==> src/rtl/serial_mag_cmp.sv <==
// ----------------------------------------------------------------------------
// serial_mag_cmp
//
// Bit-serial, MSB-first magnitude comparator controller. A start in IDLE
// latches two WIDTH-bit operands. One bit pair per cycle then goes out to an
// external 1-bit comparator cell, and the cell's combinational lt/gt/eq flags
// are folded into a registered a<b / a>b / a==b result. A one-cycle done
// pulse marks the moment the result becomes valid.
//
// Build option:
//   SERIAL_MAG_CMP_EARLY_EXIT_EN  defined   -> scan stops at the first
//                                              decisive bit
//                                 undefined -> constant-time scan of all WIDTH
//                                              bits, first decisive bit is
//                                              kept sticky
//
// Ports:
//   clk      in   rising-edge clock
//   rst_n    in   asynchronous active-low reset
//   start    in   compare request, sampled only in IDLE
//   a_in     in   operand A (WIDTH), latched on accepted start
//   b_in     in   operand B (WIDTH), latched on accepted start
//   cmp_a    out  current bit of latched A to the 1-bit cell (0 outside SCAN)
//   cmp_b    out  current bit of latched B to the 1-bit cell (0 outside SCAN)
//   cmp_lt   in   cell flag cmp_a < cmp_b (same-cycle return)
//   cmp_gt   in   cell flag cmp_a > cmp_b
//   cmp_eq   in   cell flag cmp_a == cmp_b
//   busy     out  high while scanning
//   done     out  one-cycle pulse when the result becomes valid
//   a_lt_b   out  registered result
//   a_gt_b   out  registered result
//   a_eq_b   out  registered result
//
// state | meaning
// ------+---------------------------------------------------------------
// IDLE  | waiting for start; result outputs hold the last compare
// SCAN  | one operand bit pair per cycle, MSB first
// DONE  | result valid, done pulse for one cycle
// ----------------------------------------------------------------------------
module serial_mag_cmp #(
    parameter int WIDTH = 8
) (
    input  logic             clk,
    input  logic             rst_n,
    input  logic             start,
    input  logic [WIDTH-1:0] a_in,
    input  logic [WIDTH-1:0] b_in,
    output logic             cmp_a,
    output logic             cmp_b,
    input  logic             cmp_lt,
    input  logic             cmp_gt,
    input  logic             cmp_eq,
    output logic             busy,
    output logic             done,
    output logic             a_lt_b,
    output logic             a_gt_b,
    output logic             a_eq_b
);

    localparam int IDX_W = $clog2(WIDTH);
    localparam logic [IDX_W-1:0] IDX_TOP = IDX_W'(WIDTH - 1);

    // Result encoding {lt, gt, eq}
    localparam logic [2:0] RES_NONE = 3'b000;
    localparam logic [2:0] RES_LT   = 3'b100;
    localparam logic [2:0] RES_GT   = 3'b010;
    localparam logic [2:0] RES_EQ   = 3'b001;

    typedef enum logic [1:0] {
        IDLE = 2'd0,
        SCAN = 2'd1,
        DONE = 2'd2
    } state_t;

    state_t           state;
    state_t           state_nxt;

    logic [WIDTH-1:0] a_reg;
    logic [WIDTH-1:0] b_reg;
    logic [IDX_W-1:0] idx;
    logic [2:0]       res;
    logic [2:0]       res_final;

    logic             accept;
    logic             last_bit;
    logic             decisive;
    logic             bit_eq;
    logic [2:0]       bit_res;
    logic             scan_exit;

`ifndef SERIAL_MAG_CMP_EARLY_EXIT_EN
    // First decisive bit seen during a constant-time scan. Kept apart from
    // the output register so the outputs change only at the final edge.
    logic [2:0]       sticky;
`endif

    // ------------------------------------------------------------------
    // Cell flag resolution: gt wins over lt; no flag at all counts as an
    // equal bit, so bit_eq is also set when the cell reports nothing.
    // ------------------------------------------------------------------
    always_comb begin
        bit_res = RES_NONE;
        if (cmp_gt) begin
            bit_res = RES_GT;
        end else if (cmp_lt) begin
            bit_res = RES_LT;
        end
    end

    assign decisive = cmp_gt | cmp_lt;
    assign bit_eq   = cmp_eq | ~decisive;
    assign last_bit = (idx == '0);
    assign accept   = (state == IDLE) && start;

    // ------------------------------------------------------------------
    // State register
    // ------------------------------------------------------------------
    always_ff @(posedge clk or negedge rst_n) begin
        if (!rst_n) begin
            state <= IDLE;
        end else begin
            state <= state_nxt;
        end
    end

    // ------------------------------------------------------------------
    // Next-state logic
    // ------------------------------------------------------------------
    always_comb begin
        state_nxt = state;
        case (state)
            IDLE: begin
                if (start) begin
                    state_nxt = SCAN;
                end
            end
            SCAN: begin
`ifdef SERIAL_MAG_CMP_EARLY_EXIT_EN
                if (decisive || (last_bit && bit_eq)) begin
                    state_nxt = DONE;
                end
`else
                if (last_bit) begin
                    state_nxt = DONE;
                end
`endif
            end
            DONE: begin
                state_nxt = IDLE;
            end
            default: begin
                state_nxt = IDLE;
            end
        endcase
    end

    assign scan_exit = (state == SCAN) && (state_nxt == DONE);

    // ------------------------------------------------------------------
    // Result to register on the deciding edge
    // ------------------------------------------------------------------
    always_comb begin
        res_final = RES_EQ;
`ifdef SERIAL_MAG_CMP_EARLY_EXIT_EN
        if (decisive) begin
            res_final = bit_res;
        end
`else
        if (sticky != RES_NONE) begin
            res_final = sticky;
        end else if (decisive) begin
            res_final = bit_res;
        end
`endif
    end

    // ------------------------------------------------------------------
    // Datapath registers
    // ------------------------------------------------------------------
    always_ff @(posedge clk or negedge rst_n) begin
        if (!rst_n) begin
            a_reg <= '0;
            b_reg <= '0;
        end else if (accept) begin
            a_reg <= a_in;
            b_reg <= b_in;
        end
    end

    // idx stops at zero; SCAN always leaves from idx==0 at the latest.
    always_ff @(posedge clk or negedge rst_n) begin
        if (!rst_n) begin
            idx <= '0;
        end else if (accept) begin
            idx <= IDX_TOP;
        end else if ((state == SCAN) && !last_bit) begin
            idx <= idx - 1'b1;
        end
    end

`ifndef SERIAL_MAG_CMP_EARLY_EXIT_EN
    always_ff @(posedge clk or negedge rst_n) begin
        if (!rst_n) begin
            sticky <= RES_NONE;
        end else if (accept) begin
            sticky <= RES_NONE;
        end else if ((state == SCAN) && (sticky == RES_NONE) && decisive) begin
            sticky <= bit_res;
        end
    end
`endif

    always_ff @(posedge clk or negedge rst_n) begin
        if (!rst_n) begin
            res <= RES_NONE;
        end else if (accept) begin
            res <= RES_NONE;
        end else if (scan_exit) begin
            res <= res_final;
        end
    end

    // ------------------------------------------------------------------
    // Outputs
    // ------------------------------------------------------------------
    always_comb begin
        busy  = 1'b0;
        done  = 1'b0;
        cmp_a = 1'b0;
        cmp_b = 1'b0;
        case (state)
            SCAN: begin
                busy  = 1'b1;
                cmp_a = a_reg[idx];
                cmp_b = b_reg[idx];
            end
            DONE: begin
                done = 1'b1;
            end
            default: begin
            end
        endcase
    end

    assign a_lt_b = res[2];
    assign a_gt_b = res[1];
    assign a_eq_b = res[0];

endmodule

==> config.mk <==
export PLATFORM = ihp-sg13g2
export DESIGN_NAME = serial_mag_cmp
export DESIGN_NICKNAME = d
export VERILOG_FILES = /design/src/rtl/serial_mag_cmp.sv
export SDC_FILE = /design/constraint.sdc
export NUM_CORES = 1
export LEC_CHECK = 0
export ABC_AREA = 1
export BUFFER_PORTS_ARGS = -buffer_cell sg13g2_buf_2
export CAP_MARGIN = 25
export CORE_ASPECT_RATIO = 1.2
export CORE_MARGIN = 35
export CORE_UTILIZATION = 43
export CTS_BUF_LIST = sg13g2_buf_16
export DETAILED_ROUTE_END_ITERATION = 16
export PLACE_DENSITY = 0.8
export SLEW_MARGIN = 20
export SYNTH_ARGS = -nofsm -noshare
export SYNTH_HDL_FRONTEND = slang
export SYNTH_SLANG_ARGS = --single-unit
export TNS_END_PERCENT = 50
==> constraint.sdc <==
create_clock -name clk -period 0.8 [get_ports clk]
set_input_delay 0.16 -clock clk [delete_from_list [all_inputs] [get_ports clk]]
set_output_delay 0.16 -clock clk [all_outputs]
set_load 0.02 [all_outputs]
==> report_table.html, run 1 <==
<table>
<tr><th>Metric</th><th>Value</th></tr>
<tr><th colspan="2">Worst setup path</th></tr>
<tr><td>Critical path, cell by cell</td><td>buf_8 &gt; nor2b_1 &gt; a21oi_1 &gt; nand2b_1 &gt; a21oi_2 &gt; buf_8</td></tr>
<tr><td>Critical Path RT</td><td>0.64 ns</td></tr>
<tr><td>Critical path startpoint category</td><td>flop</td></tr>
<tr><td>Reg2Reg Setup Slack</td><td>-0.15 ns</td></tr>
<tr><td>Worst flop-to-flop path startpoint</td><td>state[0]</td></tr>
<tr><td>Count of cells along the worst register-to-register path</td><td>8</td></tr>
<tr><td>Arrival time worst endpoint</td><td>0.86 ns</td></tr>
<tr><td>Master of the slowest instance on the critical path</td><td>sg13g2_dfrbpq_2</td></tr>
<tr><td>Endpoint class of the critical path</td><td>output port</td></tr>
<tr><td>CP most frequent cell</td><td>sg13g2_buf_8</td></tr>
<tr><td>Largest incremental delay on the critical path</td><td>0.22 ns</td></tr>
<tr><td>Crit Reg-Reg Endpoint</td><td>res[0]</td></tr>
<tr><td>Maximum fanout along the worst path</td><td>7</td></tr>
<tr><td>Startpoint-to-endpoint class of the critical path</td><td>reg -&gt; out</td></tr>
<tr><td>Start point of the critical path</td><td>idx[2]</td></tr>
<tr><th colspan="2">Final layout</th></tr>
<tr><td>Antenna Diode Count</td><td>0</td></tr>
<tr><td>Leading cell types in the layout, fill and taps excluded</td><td>sg13g2_buf_2, sg13g2_buf_1, sg13g2_dfrbpq_1</td></tr>
<tr><td>Number of fill cells</td><td>222</td></tr>
<tr><td>Multi-input logic area</td><td>914 sq um</td></tr>
<tr><td># nets final</td><td>223</td></tr>
<tr><td>Share of cells above drive strength 1</td><td>39.8%</td></tr>
<tr><td>Register area</td><td>0.00128 sq mm</td></tr>
<tr><td>Most common cell after layout, fill and taps aside</td><td>sg13g2_buf_2</td></tr>
<tr><td>Layout Cell Area excl Fill</td><td>0.00326 sq mm</td></tr>
<tr><td>Area Growth Syn to Fin</td><td>43.8%</td></tr>
<tr><td>Final Core Density</td><td>65.2%</td></tr>
<tr><th colspan="2">Detailed routing</th></tr>
<tr><td>Number of nets with antenna violations after detailed routing</td><td>0</td></tr>
<tr><td>Total via count after detailed routing</td><td>1136</td></tr>
<tr><td>Via density per instance</td><td>5.65</td></tr>
<tr><td>Drt total wl</td><td>5350 um</td></tr>
<tr><td>Detailed router's first-iteration violation count</td><td>93</td></tr>
<tr><td>Total DRC errors in the routed layout</td><td>0</td></tr>
<tr><td>Detailed Routing Iterations Pass 1</td><td>4</td></tr>
<tr><td>Wire per inst</td><td>26.6 um</td></tr>
<tr><th colspan="2">Logic synthesis</th></tr>
<tr><td>FF+latch count, synth</td><td>26</td></tr>
<tr><td>Number of distinct standard cells referenced by the synthesized netlist</td><td>18</td></tr>
<tr><td>Mapped Nets</td><td>152</td></tr>
<tr><td>Post-synthesis instance area</td><td>0.00227 sq mm</td></tr>
<tr><td>Count of synthesis-stage warnings from yosys</td><td>1</td></tr>
<tr><td>Post-synthesis instance total</td><td>130</td></tr>
<tr><td>Mean Syn Cell Area</td><td>17.5 sq um</td></tr>
<tr><td>Part of the Yosys area used for sequential elements</td><td>56.1%</td></tr>
<tr><th colspan="2">STA</th></tr>
<tr><td>Smallest hold slack</td><td>0.190 ns</td></tr>
<tr><td>Final-layout setup total negative slack</td><td>-2.21 ns</td></tr>
<tr><td>Clock period minus final worst setup slack</td><td>1.02 ns</td></tr>
<tr><td>Clk_skew</td><td>0.00111 ns</td></tr>
<tr><td>Number of failing setup endpoints in the final timing report</td><td>30</td></tr>
<tr><td>Setup repair after global routing missed its margin</td><td>true</td></tr>
<tr><td>Final hold vios</td><td>0</td></tr>
<tr><td>Final clock period utilization by the worst path</td><td>128%</td></tr>
<tr><td>Achievable clock frequency</td><td>978 MHz</td></tr>
<tr><td>Final number of max-transition violations</td><td>0</td></tr>
<tr><td>Worst Tran Pin Value</td><td>0.147 ns</td></tr>
<tr><td>Slew Limit Headroom</td><td>94.1%</td></tr>
<tr><td>Slack of the critical path</td><td>-0.223 ns</td></tr>
<tr><td>Max-fanout violation count</td><td>0</td></tr>
<tr><th colspan="2">Hold path</th></tr>
<tr><td>Endpoint of the worst hold path</td><td>a_reg[7]</td></tr>
<tr><td>Path type of the worst min-delay path</td><td>in -&gt; reg</td></tr>
<tr><td>Worst hold path stage count</td><td>3</td></tr>
<tr><td>Worst min-delay path startpoint</td><td>a_in[7]</td></tr>
<tr><th colspan="2">Clock tree</th></tr>
<tr><td>Max Root-Sink Buffers</td><td>2</td></tr>
<tr><td>TritonCTS clock tree</td><td>done</td></tr>
<tr><td>Hold-fix buffer count after cts</td><td>0</td></tr>
<tr><td>Clk Tree Root Cell</td><td>sg13g2_buf_16</td></tr>
<tr><td>Later-pin clock latency in the skew report</td><td>0.13 ns</td></tr>
<tr><td>Total CTS buffers</td><td>5</td></tr>
<tr><td>Number of clock sinks</td><td>26</td></tr>
<tr><td>Clock transition at the register clock pins on the worst setup and hold paths after CTS</td><td>0.02 ns</td></tr>
<tr><td>CTS H-Tree Depth</td><td>2</td></tr>
<tr><th colspan="2">Floorplanning</th></tr>
<tr><td>Effective utilization at floorplan</td><td>45.3%</td></tr>
<tr><td>Die extent in x</td><td>136 um</td></tr>
<tr><td>Die area</td><td>0.0204 sq mm</td></tr>
<tr><td>Standard-cell rows</td><td>20</td></tr>
<tr><td>Tap cell count</td><td>0</td></tr>
<tr><td>I/O pin total</td><td>29</td></tr>
<tr><td>Overall die height</td><td>150 um</td></tr>
<tr><td>Area of the placeable core</td><td>0.00501 sq mm</td></tr>
<tr><th colspan="2">Place</th></tr>
<tr><td>Worst slack at placement</td><td>-0.127 ns</td></tr>
<tr><td>Global placement routability congestion</td><td>0.499</td></tr>
<tr><td>Number of buffers inserted by port buffering</td><td>27</td></tr>
<tr><td>Detailed-placement wirelength estimate</td><td>3860 um</td></tr>
<tr><td>Cell area after placement</td><td>0.00271 sq mm</td></tr>
<tr><th colspan="2">Status</th></tr>
<tr><td>Violations in the final reports</td><td>setup timing</td></tr>
<tr><td>Outcome</td><td>finished, violations left</td></tr>
<tr><th colspan="2">GRT</th></tr>
<tr><td>GR Util All Layers</td><td>3.62%</td></tr>
<tr><td>Number of global-route vias before repair</td><td>1129</td></tr>
<tr><td>Overflow after GRT</td><td>0</td></tr>
<tr><td>Antenna violations before repair</td><td>0</td></tr>
<tr><td>First-pass GRT wire length</td><td>7960 um</td></tr>
<tr><td>Maximum number of pins on one net before global-route repair</td><td>9</td></tr>
<tr><th colspan="2">Power</th></tr>
<tr><td>Power density of the placed cells</td><td>2100 mW/mm^2</td></tr>
<tr><td>Peak supply drop</td><td>17600 uV</td></tr>
<tr><td>Leak pwr</td><td>143 nW</td></tr>
<tr><th colspan="2">Flow run</th></tr>
<tr><td>Max_cap viols</td><td>0</td></tr>
</table>
-- layout make-up --
cell class                      instances  area share (%)
Sequential cell                        26            39.3
Inverter                               15            3.50
Timing Repair Buffer                   67            21.9
Clock buffer                            5            6.95
Clock inverter                          2           0.334
Multi-Input combinational cell         86            28.0
-- routing by layer --
| layer | routed length [um] | vias up | part of all wire (%) | GRT usage [%] |
|---|---|---|---|---|
| Metal1 | - | 589 | - | - |
| Metal2 | 3370 | 513 | 63 | 10.7 |
| Metal3 | 1860 | 34 | 35 | 4.42 |
| Metal4 | 113 | 0 | 2.1 | 0 |
| Metal5 | 0 | - | 0 | 0 |
-- kinds of logic (layout without fill, tap and decap cells) --
kind of cell,Yosys count,count (layout),synth area share [%]
AO/OA/AOI/OAI,19,19,7.59
multiplexers,13,13,10.4
flip-flops,26,26,56.1
AND/OR/NAND/NOR,54,54,19.3
buffers and inverters,18,89,6.55
-- through the flow --
step	cells	power (mW)
6_report	201	6.85
5_1_grt	201	7.13
4_1_cts	200	6.69
3_5_place_dp	181	4.76
3_3_place_gp	181	4.66
2_1_floorplan	130	4.04
-- worst max path at each step --
stage          endpoint  slack, ns  cells after the start
4_1_cts           cmp_a      -0.20                      7
2_1_floorplan    res[0]      -0.04                      6
3_5_place_dp      cmp_a      -0.13                      7
6_report          cmp_b      -0.22                      6
3_3_place_gp      cmp_a      -0.08                      6
5_1_grt           cmp_b      -0.27                      6
-- critical path: cells and delay by family (launching register included) --
family                 cells  cell delay (ns)
AND/OR/NAND/NOR            2             0.17
buffers and inverters      2             0.19
flip-flops                 1             0.22
AO/OA/AOI/OAI              2             0.14
-- Yosys cell counts --
cell type         n  area (sq um)
sg13g2_inv_1     11          59.9
sg13g2_dfrbpq_1  26          1270
sg13g2_buf_2      1          9.07
sg13g2_nor2_2     1          10.9
sg13g2_nand2_2    2          21.8
sg13g2_nand3_1    7          63.5
sg13g2_nor3_2     1          16.3
sg13g2_o21ai_1   15           136
sg13g2_nor2b_1    3          27.2
sg13g2_inv_2      3          21.8
sg13g2_nor3_1     3          27.2
sg13g2_mux2_1    13           236
sg13g2_inv_4      1          10.9
sg13g2_buf_8      2          47.2
sg13g2_nand2b_1   2          18.1
sg13g2_nor2_1    11          79.8
sg13g2_nand2_1   24           174
sg13g2_a21oi_1    4          36.3
-- repair_timing --
item / in CTS / in global routing
setup endpoints to repair: 24 / 30
pin swaps: 11 / 7
setup buffers: 12 / 1
gates resized for setup: 33 / 6
-- power breakdown --
| group | switching [mW] | internal [mW] | total (mW) |
|---|---|---|---|
| Clock | 0.365 | 0.917 | 1.28 |
| Sequential | 0.297 | 2.65 | 2.95 |
| Combinational | 1.22 | 1.40 | 2.62 |
No activity file was read; power rests on OpenSTA's default activity.
==> run 2: changes to the inputs <==
- SETUP_SLACK_MARGIN: not set -> 0.15
==> run 2 against run 1 <==
The run still ends with setup timing unresolved; worst setup slack worse by 0.030 ns; sequential power barely moved; final cell count grew 1.0%; die area unchanged; clock-buffer cell count stayed put; critical endpoint unchanged; highest routed layer unchanged.
==> report_table.html, run 2 (synthesis gave the netlist of run 1 again) <==
<table>
<tr><th>Metric</th><th>Value</th></tr>
<tr><th colspan="2">Status</th></tr>
<tr><td>Outcome</td><td>finished, violations left (unchanged)</td></tr>
<tr><td>Violations in the final reports</td><td>setup timing (unchanged)</td></tr>
<tr><th colspan="2">Clock tree</th></tr>
<tr><td>CTS H-Tree Depth</td><td>2 (unchanged)</td></tr>
<tr><td>Number of clock sinks</td><td>26 (unchanged)</td></tr>
<tr><td>Total CTS buffers</td><td>5 (unchanged)</td></tr>
<tr><td>Clock transition at the register clock pins on the worst setup and hold paths after CTS</td><td>0.02 ns (about the same)</td></tr>
<tr><td>Later-pin clock latency in the skew report</td><td>0.14 ns (was 0.13 ns)</td></tr>
<tr><td>Max Root-Sink Buffers</td><td>2 (unchanged)</td></tr>
<tr><td>Clk Tree Root Cell</td><td>sg13g2_buf_16 (unchanged)</td></tr>
<tr><td>TritonCTS clock tree</td><td>done (unchanged)</td></tr>
<tr><th colspan="2">Flow run</th></tr>
<tr><td>Max_cap viols</td><td>0 (unchanged)</td></tr>
<tr><th colspan="2">STA</th></tr>
<tr><td>Worst Tran Pin Value</td><td>0.186 ns (was 0.147 ns)</td></tr>
<tr><td>Final clock period utilization by the worst path</td><td>132% (was 128%)</td></tr>
<tr><td>Final hold vios</td><td>0 (unchanged)</td></tr>
<tr><td>Achievable clock frequency</td><td>950 MHz (was 978 MHz)</td></tr>
<tr><td>Slack of the critical path</td><td>-0.253 ns (was -0.223 ns)</td></tr>
<tr><td>Clock period minus final worst setup slack</td><td>1.05 ns (was 1.02 ns)</td></tr>
<tr><td>Number of failing setup endpoints in the final timing report</td><td>27 (was 30)</td></tr>
<tr><td>Setup repair after global routing missed its margin</td><td>true (unchanged)</td></tr>
<tr><td>Slew Limit Headroom</td><td>92.6% (was 94.1%)</td></tr>
<tr><td>Clk_skew</td><td>0.00126 ns (was 0.00111 ns)</td></tr>
<tr><td>Final-layout setup total negative slack</td><td>-1.96 ns (was -2.21 ns)</td></tr>
<tr><td>Max-fanout violation count</td><td>0 (unchanged)</td></tr>
<tr><td>Final number of max-transition violations</td><td>0 (unchanged)</td></tr>
<tr><th colspan="2">Worst setup path</th></tr>
<tr><td>Critical path startpoint category</td><td>flop (unchanged)</td></tr>
<tr><td>Maximum fanout along the worst path</td><td>5 (was 7)</td></tr>
<tr><td>Master of the slowest instance on the critical path</td><td>sg13g2_dfrbpq_2 (unchanged)</td></tr>
<tr><td>Critical path, cell by cell</td><td>buf_8 &gt; nand2_2 &gt; nand3_1 &gt; nand3_1 &gt; a21oi_2 &gt; buf_8 (was buf_8 &gt; nor2b_1 &gt; a21oi_1 &gt; nand2b_1 &gt; a21oi_2 &gt; buf_8)</td></tr>
<tr><td>Startpoint-to-endpoint class of the critical path</td><td>reg -&gt; out (unchanged)</td></tr>
<tr><td>Reg2Reg Setup Slack</td><td>-0.13 ns (was -0.15 ns)</td></tr>
<tr><td>Critical Path RT</td><td>0.64 ns (about the same)</td></tr>
<tr><td>Worst flop-to-flop path startpoint</td><td>state[0] (unchanged)</td></tr>
<tr><td>Worst path bufs/invs</td><td>2 (unchanged)</td></tr>
<tr><td>Crit Reg-Reg Endpoint</td><td>idx[1] (was res[0])</td></tr>
<tr><td>Endpoint class of the critical path</td><td>output port (unchanged)</td></tr>
<tr><td>Family of cells with the greatest summed delay on the critical path</td><td>flip-flops (unchanged)</td></tr>
<tr><td>Largest incremental delay on the critical path</td><td>0.24 ns (was 0.22 ns)</td></tr>
<tr><td>Count of cells along the worst register-to-register path</td><td>7 (was 8)</td></tr>
<tr><td>Arrival time worst endpoint</td><td>0.89 ns (was 0.86 ns)</td></tr>
<tr><th colspan="2">Floorplanning</th></tr>
<tr><td>Effective utilization at floorplan</td><td>45.3% (unchanged)</td></tr>
<tr><td>Overall die height</td><td>150 um (unchanged)</td></tr>
<tr><td>Tap cell count</td><td>0 (unchanged)</td></tr>
<tr><td>Die area</td><td>0.0204 sq mm (unchanged)</td></tr>
<tr><td>I/O pin total</td><td>29 (unchanged)</td></tr>
<tr><td>Die extent in x</td><td>136 um (unchanged)</td></tr>
<tr><td>Standard-cell rows</td><td>20 (unchanged)</td></tr>
<tr><td>Area of the placeable core</td><td>0.00501 sq mm (unchanged)</td></tr>
<tr><th colspan="2">Power</th></tr>
<tr><td>Design Power</td><td>7.03 mW (was 6.85 mW)</td></tr>
<tr><td>Power density of the placed cells</td><td>2060 mW/mm^2 (was 2100 mW/mm^2)</td></tr>
<tr><td>Leak pwr</td><td>138 nW (was 143 nW)</td></tr>
<tr><td>Peak supply drop</td><td>19400 uV (was 17600 uV)</td></tr>
<tr><th colspan="2">Detailed routing</th></tr>
<tr><td>Detailed router's first-iteration violation count</td><td>136 (was 93)</td></tr>
<tr><td>Drt total wl</td><td>5500 um (was 5350 um)</td></tr>
<tr><td>Via density per instance</td><td>5.83 (was 5.65)</td></tr>
<tr><td>Wire per inst</td><td>27.1 um (was 26.6 um)</td></tr>
<tr><td>Total DRC errors in the routed layout</td><td>0 (unchanged)</td></tr>
<tr><td>Total via count after detailed routing</td><td>1184 (was 1136)</td></tr>
<tr><td>Detailed Routing Iterations Pass 1</td><td>4 (unchanged)</td></tr>
<tr><td>Number of nets with antenna violations after detailed routing</td><td>0 (unchanged)</td></tr>
<tr><th colspan="2">Final layout</th></tr>
<tr><td>Most common cell after layout, fill and taps aside</td><td>sg13g2_buf_2 (unchanged)</td></tr>
<tr><td>Antenna Diode Count</td><td>0 (unchanged)</td></tr>
<tr><td>Leading cell types in the layout, fill and taps excluded</td><td>sg13g2_buf_2, sg13g2_buf_1, sg13g2_dfrbpq_1 (unchanged)</td></tr>
<tr><td>Share of cells above drive strength 1</td><td>40.9% (was 39.8%)</td></tr>
<tr><td>Area Growth Syn to Fin</td><td>50.4% (was 43.8%)</td></tr>
<tr><td># nets final</td><td>224 (was 223)</td></tr>
<tr><td>Layout Cell Area excl Fill</td><td>0.00341 sq mm (was 0.00326 sq mm)</td></tr>
<tr><th colspan="2">GRT</th></tr>
<tr><td>Antenna violations before repair</td><td>0 (unchanged)</td></tr>
<tr><td>Maximum number of pins on one net before global-route repair</td><td>9 (unchanged)</td></tr>
<tr><td>First-pass GRT wire length</td><td>7910 um (was 7960 um)</td></tr>
<tr><td>GR Util All Layers</td><td>3.62% (about the same)</td></tr>
<tr><td>Number of global-route vias before repair</td><td>1165 (was 1129)</td></tr>
<tr><td>Overflow after GRT</td><td>0 (unchanged)</td></tr>
<tr><th colspan="2">Hold path</th></tr>
<tr><td>Path type of the worst min-delay path</td><td>in -&gt; reg (unchanged)</td></tr>
<tr><td>Endpoint of the worst hold path</td><td>a_reg[3] (was a_reg[7])</td></tr>
<tr><td>Worst min-delay path startpoint</td><td>a_in[3] (was a_in[7])</td></tr>
<tr><td>Worst hold path stage count</td><td>3 (unchanged)</td></tr>
<tr><th colspan="2">Place</th></tr>
<tr><td>Detailed-placement wirelength estimate</td><td>3790 um (was 3860 um)</td></tr>
<tr><td>Global placement routability congestion</td><td>0.495 (was 0.499)</td></tr>
<tr><td>Worst slack at placement</td><td>-0.124 ns (was -0.127 ns)</td></tr>
<tr><td>Cell area after placement</td><td>0.00279 sq mm (was 0.00271 sq mm)</td></tr>
<tr><td>Number of buffers inserted by port buffering</td><td>27 (unchanged)</td></tr>
</table>
-- run 2: changes by cell type in the layout (fill, tap and decap cells not counted), sizes merged --
cell | previous run | this run
buf | 72 | 73
inv | 17 | 18
-- run 2: power breakdown --
part           internal, mW  switching, mW
registers              2.65          0.313
logic                  1.49           1.27
clock network         0.921          0.385
total                  5.06           1.97
-- run 2: area by class of cell --
type | count | area [sq um]
timing repair buffer | 68 | 835
sequential | 26 | 1280
inverter | 15 | 122
multi-input combinational | 86 | 933
fill | 211 | 1590
clock buffer | 5 | 227
clock inverter | 3 | 16.3
-- run 2: stage by stage --
| step | hold WS [ns] | utilization, % | cells |
|---|---|---|---|
| floorplan | 0.257 | - | 130 |
| global placement | 0.290 | 55.8 | 184 |
| detailed placement | 0.292 | 55.8 | 184 |
| finish | 0.187 | 68.2 | 203 |
| CTS | 0.184 | 65.2 | 198 |
| global route | 0.194 | 68.2 | 203 |
-- run 2: timing repair --
action	4_1_cts	5_1_grt
endpoints found under the hold margin	0	0
resized for setup	30	16
pin swaps	17	10
setup endpoints to repair	30	30
setup buffers	6	5
hold buffers	0	0
-- run 2: metal layers --
metal   routed length [um]  global-route usage [%]
Metal4                 316                       0
Metal3                1920                    4.72
Metal5                   0                       0
Metal2                3260                    10.4
-- run 2: worst reg2reg max path, delay by kind of cell (launching register included) --
kind                   cells  stage delay [ns]
buffers and inverters      3             0.25
flip-flops                 1             0.20
AO/OA/AOI/OAI              2             0.13
AND/OR/NAND/NOR            2             0.22
-- run 2: worst max path at each step --
stage	slack, ns	cells after the start	end	start
after floorplan	-0.04	6	res[0]	state[0]
after global placement	-0.08	6	cmp_b	idx[2]
after detailed placement	-0.12	6	cmp_b	idx[2]
after CTS	-0.23	6	cmp_b	idx[2]
after global routing	-0.32	6	cmp_b	idx[2]
final	-0.25	6	cmp_b	idx[2]
==> run 3: changes to the inputs <==
- CORE_UTILIZATION: 43 -> 48
- PLACE_DENSITY: 0.8 -> 0.87
- SLEW_MARGIN: 20 -> 10
==> run 3 against run 2 <==
The flow still finishes with violations (setup timing); core utilization grew 3.5 points; critical path depth increased by 2; sequential power hardly changed; register-to-register slack about the same; worst setup slack improved by 0.015 ns; final cell count fell by 4.4%; via count grew 0.59%; total power is 4.7% lower; final area decreased by 5.9%; die area is 5.4% lower; critical path type unchanged; largest cell class unchanged; largest power group unchanged.
==> report_table.html, run 3 (synthesis gave the netlist of run 1 again) <==
<table>
<tr><th>Metric</th><th>Value</th></tr>
<tr><th colspan="2">GRT</th></tr>
<tr><td>GR Util All Layers</td><td>3.42% (was 3.62%)</td></tr>
<tr><td>Overflow after GRT</td><td>0 (unchanged)</td></tr>
<tr><td>First-pass GRT wire length</td><td>7370 um (was 7910 um)</td></tr>
<tr><td>Antenna violations before repair</td><td>0 (unchanged)</td></tr>
<tr><td>Maximum number of pins on one net before global-route repair</td><td>9 (unchanged)</td></tr>
<tr><td>Number of global-route vias before repair</td><td>1060 (was 1165)</td></tr>
<tr><th colspan="2">Place</th></tr>
<tr><td>Global placement routability congestion</td><td>0.502 (was 0.495)</td></tr>
<tr><td>Worst slack at placement</td><td>-0.0956 ns (was -0.124 ns)</td></tr>
<tr><td>Cell total after placement</td><td>181 (was 184)</td></tr>
<tr><td>Detailed-placement wirelength estimate</td><td>3710 um (was 3790 um)</td></tr>
<tr><td>Number of buffers inserted by port buffering</td><td>27 (unchanged)</td></tr>
<tr><th colspan="2">Final layout</th></tr>
<tr><td>Multi-input logic area</td><td>894 sq um (was 933 sq um)</td></tr>
<tr><td>Antenna Diode Count</td><td>0 (unchanged)</td></tr>
<tr><td>Final cell count without fillers</td><td>194 (was 203)</td></tr>
<tr><td># nets final</td><td>216 (was 224)</td></tr>
<tr><td>Number of fill cells</td><td>175 (was 211)</td></tr>
<tr><td>Final Core Density</td><td>71.7% (was 68.2%)</td></tr>
<tr><td>Register area</td><td>0.00128 sq mm (unchanged)</td></tr>
<tr><td>Share of cells above drive strength 1</td><td>38.1% (was 40.9%)</td></tr>
<tr><td>Most common cell after layout, fill and taps aside</td><td>sg13g2_buf_2 (unchanged)</td></tr>
<tr><td>Leading cell types in the layout, fill and taps excluded</td><td>sg13g2_buf_2, sg13g2_dfrbpq_1, sg13g2_buf_1 (was sg13g2_buf_2, sg13g2_buf_1, sg13g2_dfrbpq_1)</td></tr>
<tr><td>Area Growth Syn to Fin</td><td>41.6% (was 50.4%)</td></tr>
<tr><th colspan="2">Floorplanning</th></tr>
<tr><td>Tap cell count</td><td>0 (unchanged)</td></tr>
<tr><td>Standard-cell rows</td><td>19 (was 20)</td></tr>
<tr><td>I/O pin total</td><td>29 (unchanged)</td></tr>
<tr><td>Die extent in x</td><td>133 um (was 136 um)</td></tr>
<tr><td>Area of the placeable core</td><td>0.00448 sq mm (was 0.00501 sq mm)</td></tr>
<tr><td>Overall die height</td><td>145 um (was 150 um)</td></tr>
<tr><td>Die area</td><td>0.0193 sq mm (was 0.0204 sq mm)</td></tr>
<tr><td>Effective utilization at floorplan</td><td>50.6% (was 45.3%)</td></tr>
<tr><th colspan="2">Worst setup path</th></tr>
<tr><td>Endpoint class of the critical path</td><td>output port (unchanged)</td></tr>
<tr><td>Count of cells along the worst register-to-register path</td><td>8 (was 7)</td></tr>
<tr><td>Master of the slowest instance on the critical path</td><td>sg13g2_dfrbpq_2 (unchanged)</td></tr>
<tr><td>Path length in cells of the critical path</td><td>8 (was 6)</td></tr>
<tr><td>Largest incremental delay on the critical path</td><td>0.21 ns (was 0.24 ns)</td></tr>
<tr><td>Critical path startpoint category</td><td>flop (unchanged)</td></tr>
<tr><td>Critical Path RT</td><td>0.64 ns (about the same)</td></tr>
<tr><td>Critical path, cell by cell</td><td>buf_8 &gt; nor2_2 &gt; nor2b_1 &gt; nand2_1 &gt; nand2_2 &gt; nand2_2 &gt; a21oi_2 &gt; buf_8 (was buf_8 &gt; nand2_2 &gt; nand3_1 &gt; nand3_1 &gt; a21oi_2 &gt; buf_8)</td></tr>
<tr><td>Arrival time worst endpoint</td><td>0.88 ns (was 0.89 ns)</td></tr>
<tr><td>Family of cells with the greatest summed delay on the critical path</td><td>simple AND/OR/NAND/NOR gates (was flip-flops)</td></tr>
<tr><td>Startpoint-to-endpoint class of the critical path</td><td>reg -&gt; out (unchanged)</td></tr>
<tr><td>Maximum fanout along the worst path</td><td>7 (was 5)</td></tr>
<tr><td>Worst path bufs/invs</td><td>2 (unchanged)</td></tr>
<tr><th colspan="2">Clock tree</th></tr>
<tr><td>Clock transition at the register clock pins on the worst setup and hold paths after CTS</td><td>0.02 ns (about the same)</td></tr>
<tr><td>Number of clock sinks</td><td>26 (unchanged)</td></tr>
<tr><td>Total CTS buffers</td><td>5 (unchanged)</td></tr>
<tr><td>Max Root-Sink Buffers</td><td>2 (unchanged)</td></tr>
<tr><td>Clk Tree Root Cell</td><td>sg13g2_buf_16 (unchanged)</td></tr>
<tr><td>CTS H-Tree Depth</td><td>2 (unchanged)</td></tr>
<tr><td>TritonCTS clock tree</td><td>done (unchanged)</td></tr>
<tr><td>Later-pin clock latency in the skew report</td><td>0.13 ns (was 0.14 ns)</td></tr>
<tr><th colspan="2">STA</th></tr>
<tr><td>Setup repair after global routing missed its margin</td><td>true (unchanged)</td></tr>
<tr><td>Achievable clock frequency</td><td>964 MHz (was 950 MHz)</td></tr>
<tr><td>Final clock period utilization by the worst path</td><td>130% (was 132%)</td></tr>
<tr><td>Clk_skew</td><td>0.00100 ns (was 0.00126 ns)</td></tr>
<tr><td>Number of failing setup endpoints in the final timing report</td><td>28 (was 27)</td></tr>
<tr><td>Slew Limit Headroom</td><td>94.9% (was 92.6%)</td></tr>
<tr><td>Max-fanout violation count</td><td>0 (unchanged)</td></tr>
<tr><td>Worst Tran Pin Value</td><td>0.129 ns (was 0.186 ns)</td></tr>
<tr><td>Final hold vios</td><td>0 (unchanged)</td></tr>
<tr><td>Slack of the critical path</td><td>-0.238 ns (was -0.253 ns)</td></tr>
<tr><td>Clock period minus final worst setup slack</td><td>1.04 ns (was 1.05 ns)</td></tr>
<tr><td>Final number of max-transition violations</td><td>0 (unchanged)</td></tr>
<tr><td>Final-layout setup total negative slack</td><td>-2.30 ns (was -1.96 ns)</td></tr>
<tr><th colspan="2">Detailed routing</th></tr>
<tr><td>Detailed router's first-iteration violation count</td><td>81 (was 136)</td></tr>
<tr><td>Metal3 wire length</td><td>1890 um (was 1920 um)</td></tr>
<tr><td>Number of nets with antenna violations after detailed routing</td><td>0 (unchanged)</td></tr>
<tr><td>Detailed Routing Iterations Pass 1</td><td>4 (unchanged)</td></tr>
<tr><td>Drt total wl</td><td>5240 um (was 5500 um)</td></tr>
<tr><td>Total DRC errors in the routed layout</td><td>0 (unchanged)</td></tr>
<tr><td>Wire per inst</td><td>27.0 um (was 27.1 um)</td></tr>
<tr><td>Total via count after detailed routing</td><td>1191 (was 1184)</td></tr>
<tr><td>Via density per instance</td><td>6.14 (was 5.83)</td></tr>
<tr><td>DRT Metal2 WL</td><td>2940 um (was 3260 um)</td></tr>
<tr><td>Amount of wire on Metal4 after detailed routing</td><td>419 um (was 316 um)</td></tr>
<tr><th colspan="2">Status</th></tr>
<tr><td>Outcome</td><td>finished, violations left (unchanged)</td></tr>
<tr><td>Violations in the final reports</td><td>setup timing (unchanged)</td></tr>
<tr><th colspan="2">Power</th></tr>
<tr><td>Design Power</td><td>6.70 mW (was 7.03 mW)</td></tr>
<tr><td>Leak pwr</td><td>115 nW (was 138 nW)</td></tr>
<tr><td>Peak supply drop</td><td>22700 uV (was 19400 uV)</td></tr>
<tr><td>Power density of the placed cells</td><td>2090 mW/mm^2 (was 2060 mW/mm^2)</td></tr>
<tr><th colspan="2">Flow run</th></tr>
<tr><td>Max_cap viols</td><td>0 (unchanged)</td></tr>
<tr><th colspan="2">Hold path</th></tr>
<tr><td>Worst hold path stage count</td><td>3 (unchanged)</td></tr>
<tr><td>Path type of the worst min-delay path</td><td>in -&gt; reg (unchanged)</td></tr>
</table>
run 3: cell types whose count changed in the layout (fill, tap and decap cells not counted), sizes merged:
cell  change
inv       -1
buf       -8
run 3: through the flow:
stage               hold slack (ns)  instance area, sq um
global placement              0.291                  2740
finish                        0.195                  3210
global route                  0.201                  3210
CTS                           0.191                  3110
detailed placement            0.290                  2740
floorplan                     0.257                  2300
run 3: power breakdown:
group,switching (mW),internal [mW],total [mW]
Combinational,1.18,1.31,2.49
Sequential,0.290,2.65,2.94
Clock,0.357,0.917,1.27
Total,1.83,4.88,6.70
run 3: final cells by class:
type,instances,share of cell area (%)
clock inverters,2,0.339
inverters,15,3.44
flip-flops and latches,26,39.9
multi-input cells,86,27.8
repair buffers,60,21.4
clock buffers,5,7.06
run 3: repair_timing:
item | CTS | global route
hold buffers | 0 | 0
endpoints found under the setup margin | 30 | 30
pin swaps | 11 | 8
gates resized for setup | 18 | 13
setup buffers | 3 | 3
gates cloned | 0 | 0
run 3: layer usage:
metal	GRT usage [%]	vias to the layer above	share of wire, %
Metal4	0	4	8.0
Metal3	4.32	76	36
Metal1	-	576	-
Metal2	9.95	535	56
Metal5	0	-	0.019
run 3: final timing paths:
check | start | to | slack (ns)
setup / recovery | idx[2] | cmp_a | -0.24
hold reg to reg | res[2] | res[2] | 0.31
max in group asynchronous | rst_n | b_reg[7] | 0.36
setup reg to reg | state[0] | res[1] | -0.14
hold / removal | a_in[7] | a_reg[7] | 0.20
min in group asynchronous | rst_n | sticky[1] | 0.27
run 3: tightest hold or removal path, cell delays in order:
cell and delay (ns):
sg13g2_buf_2 0.06, sg13g2_nand2_2 0.03, sg13g2_o21ai_1 0.04
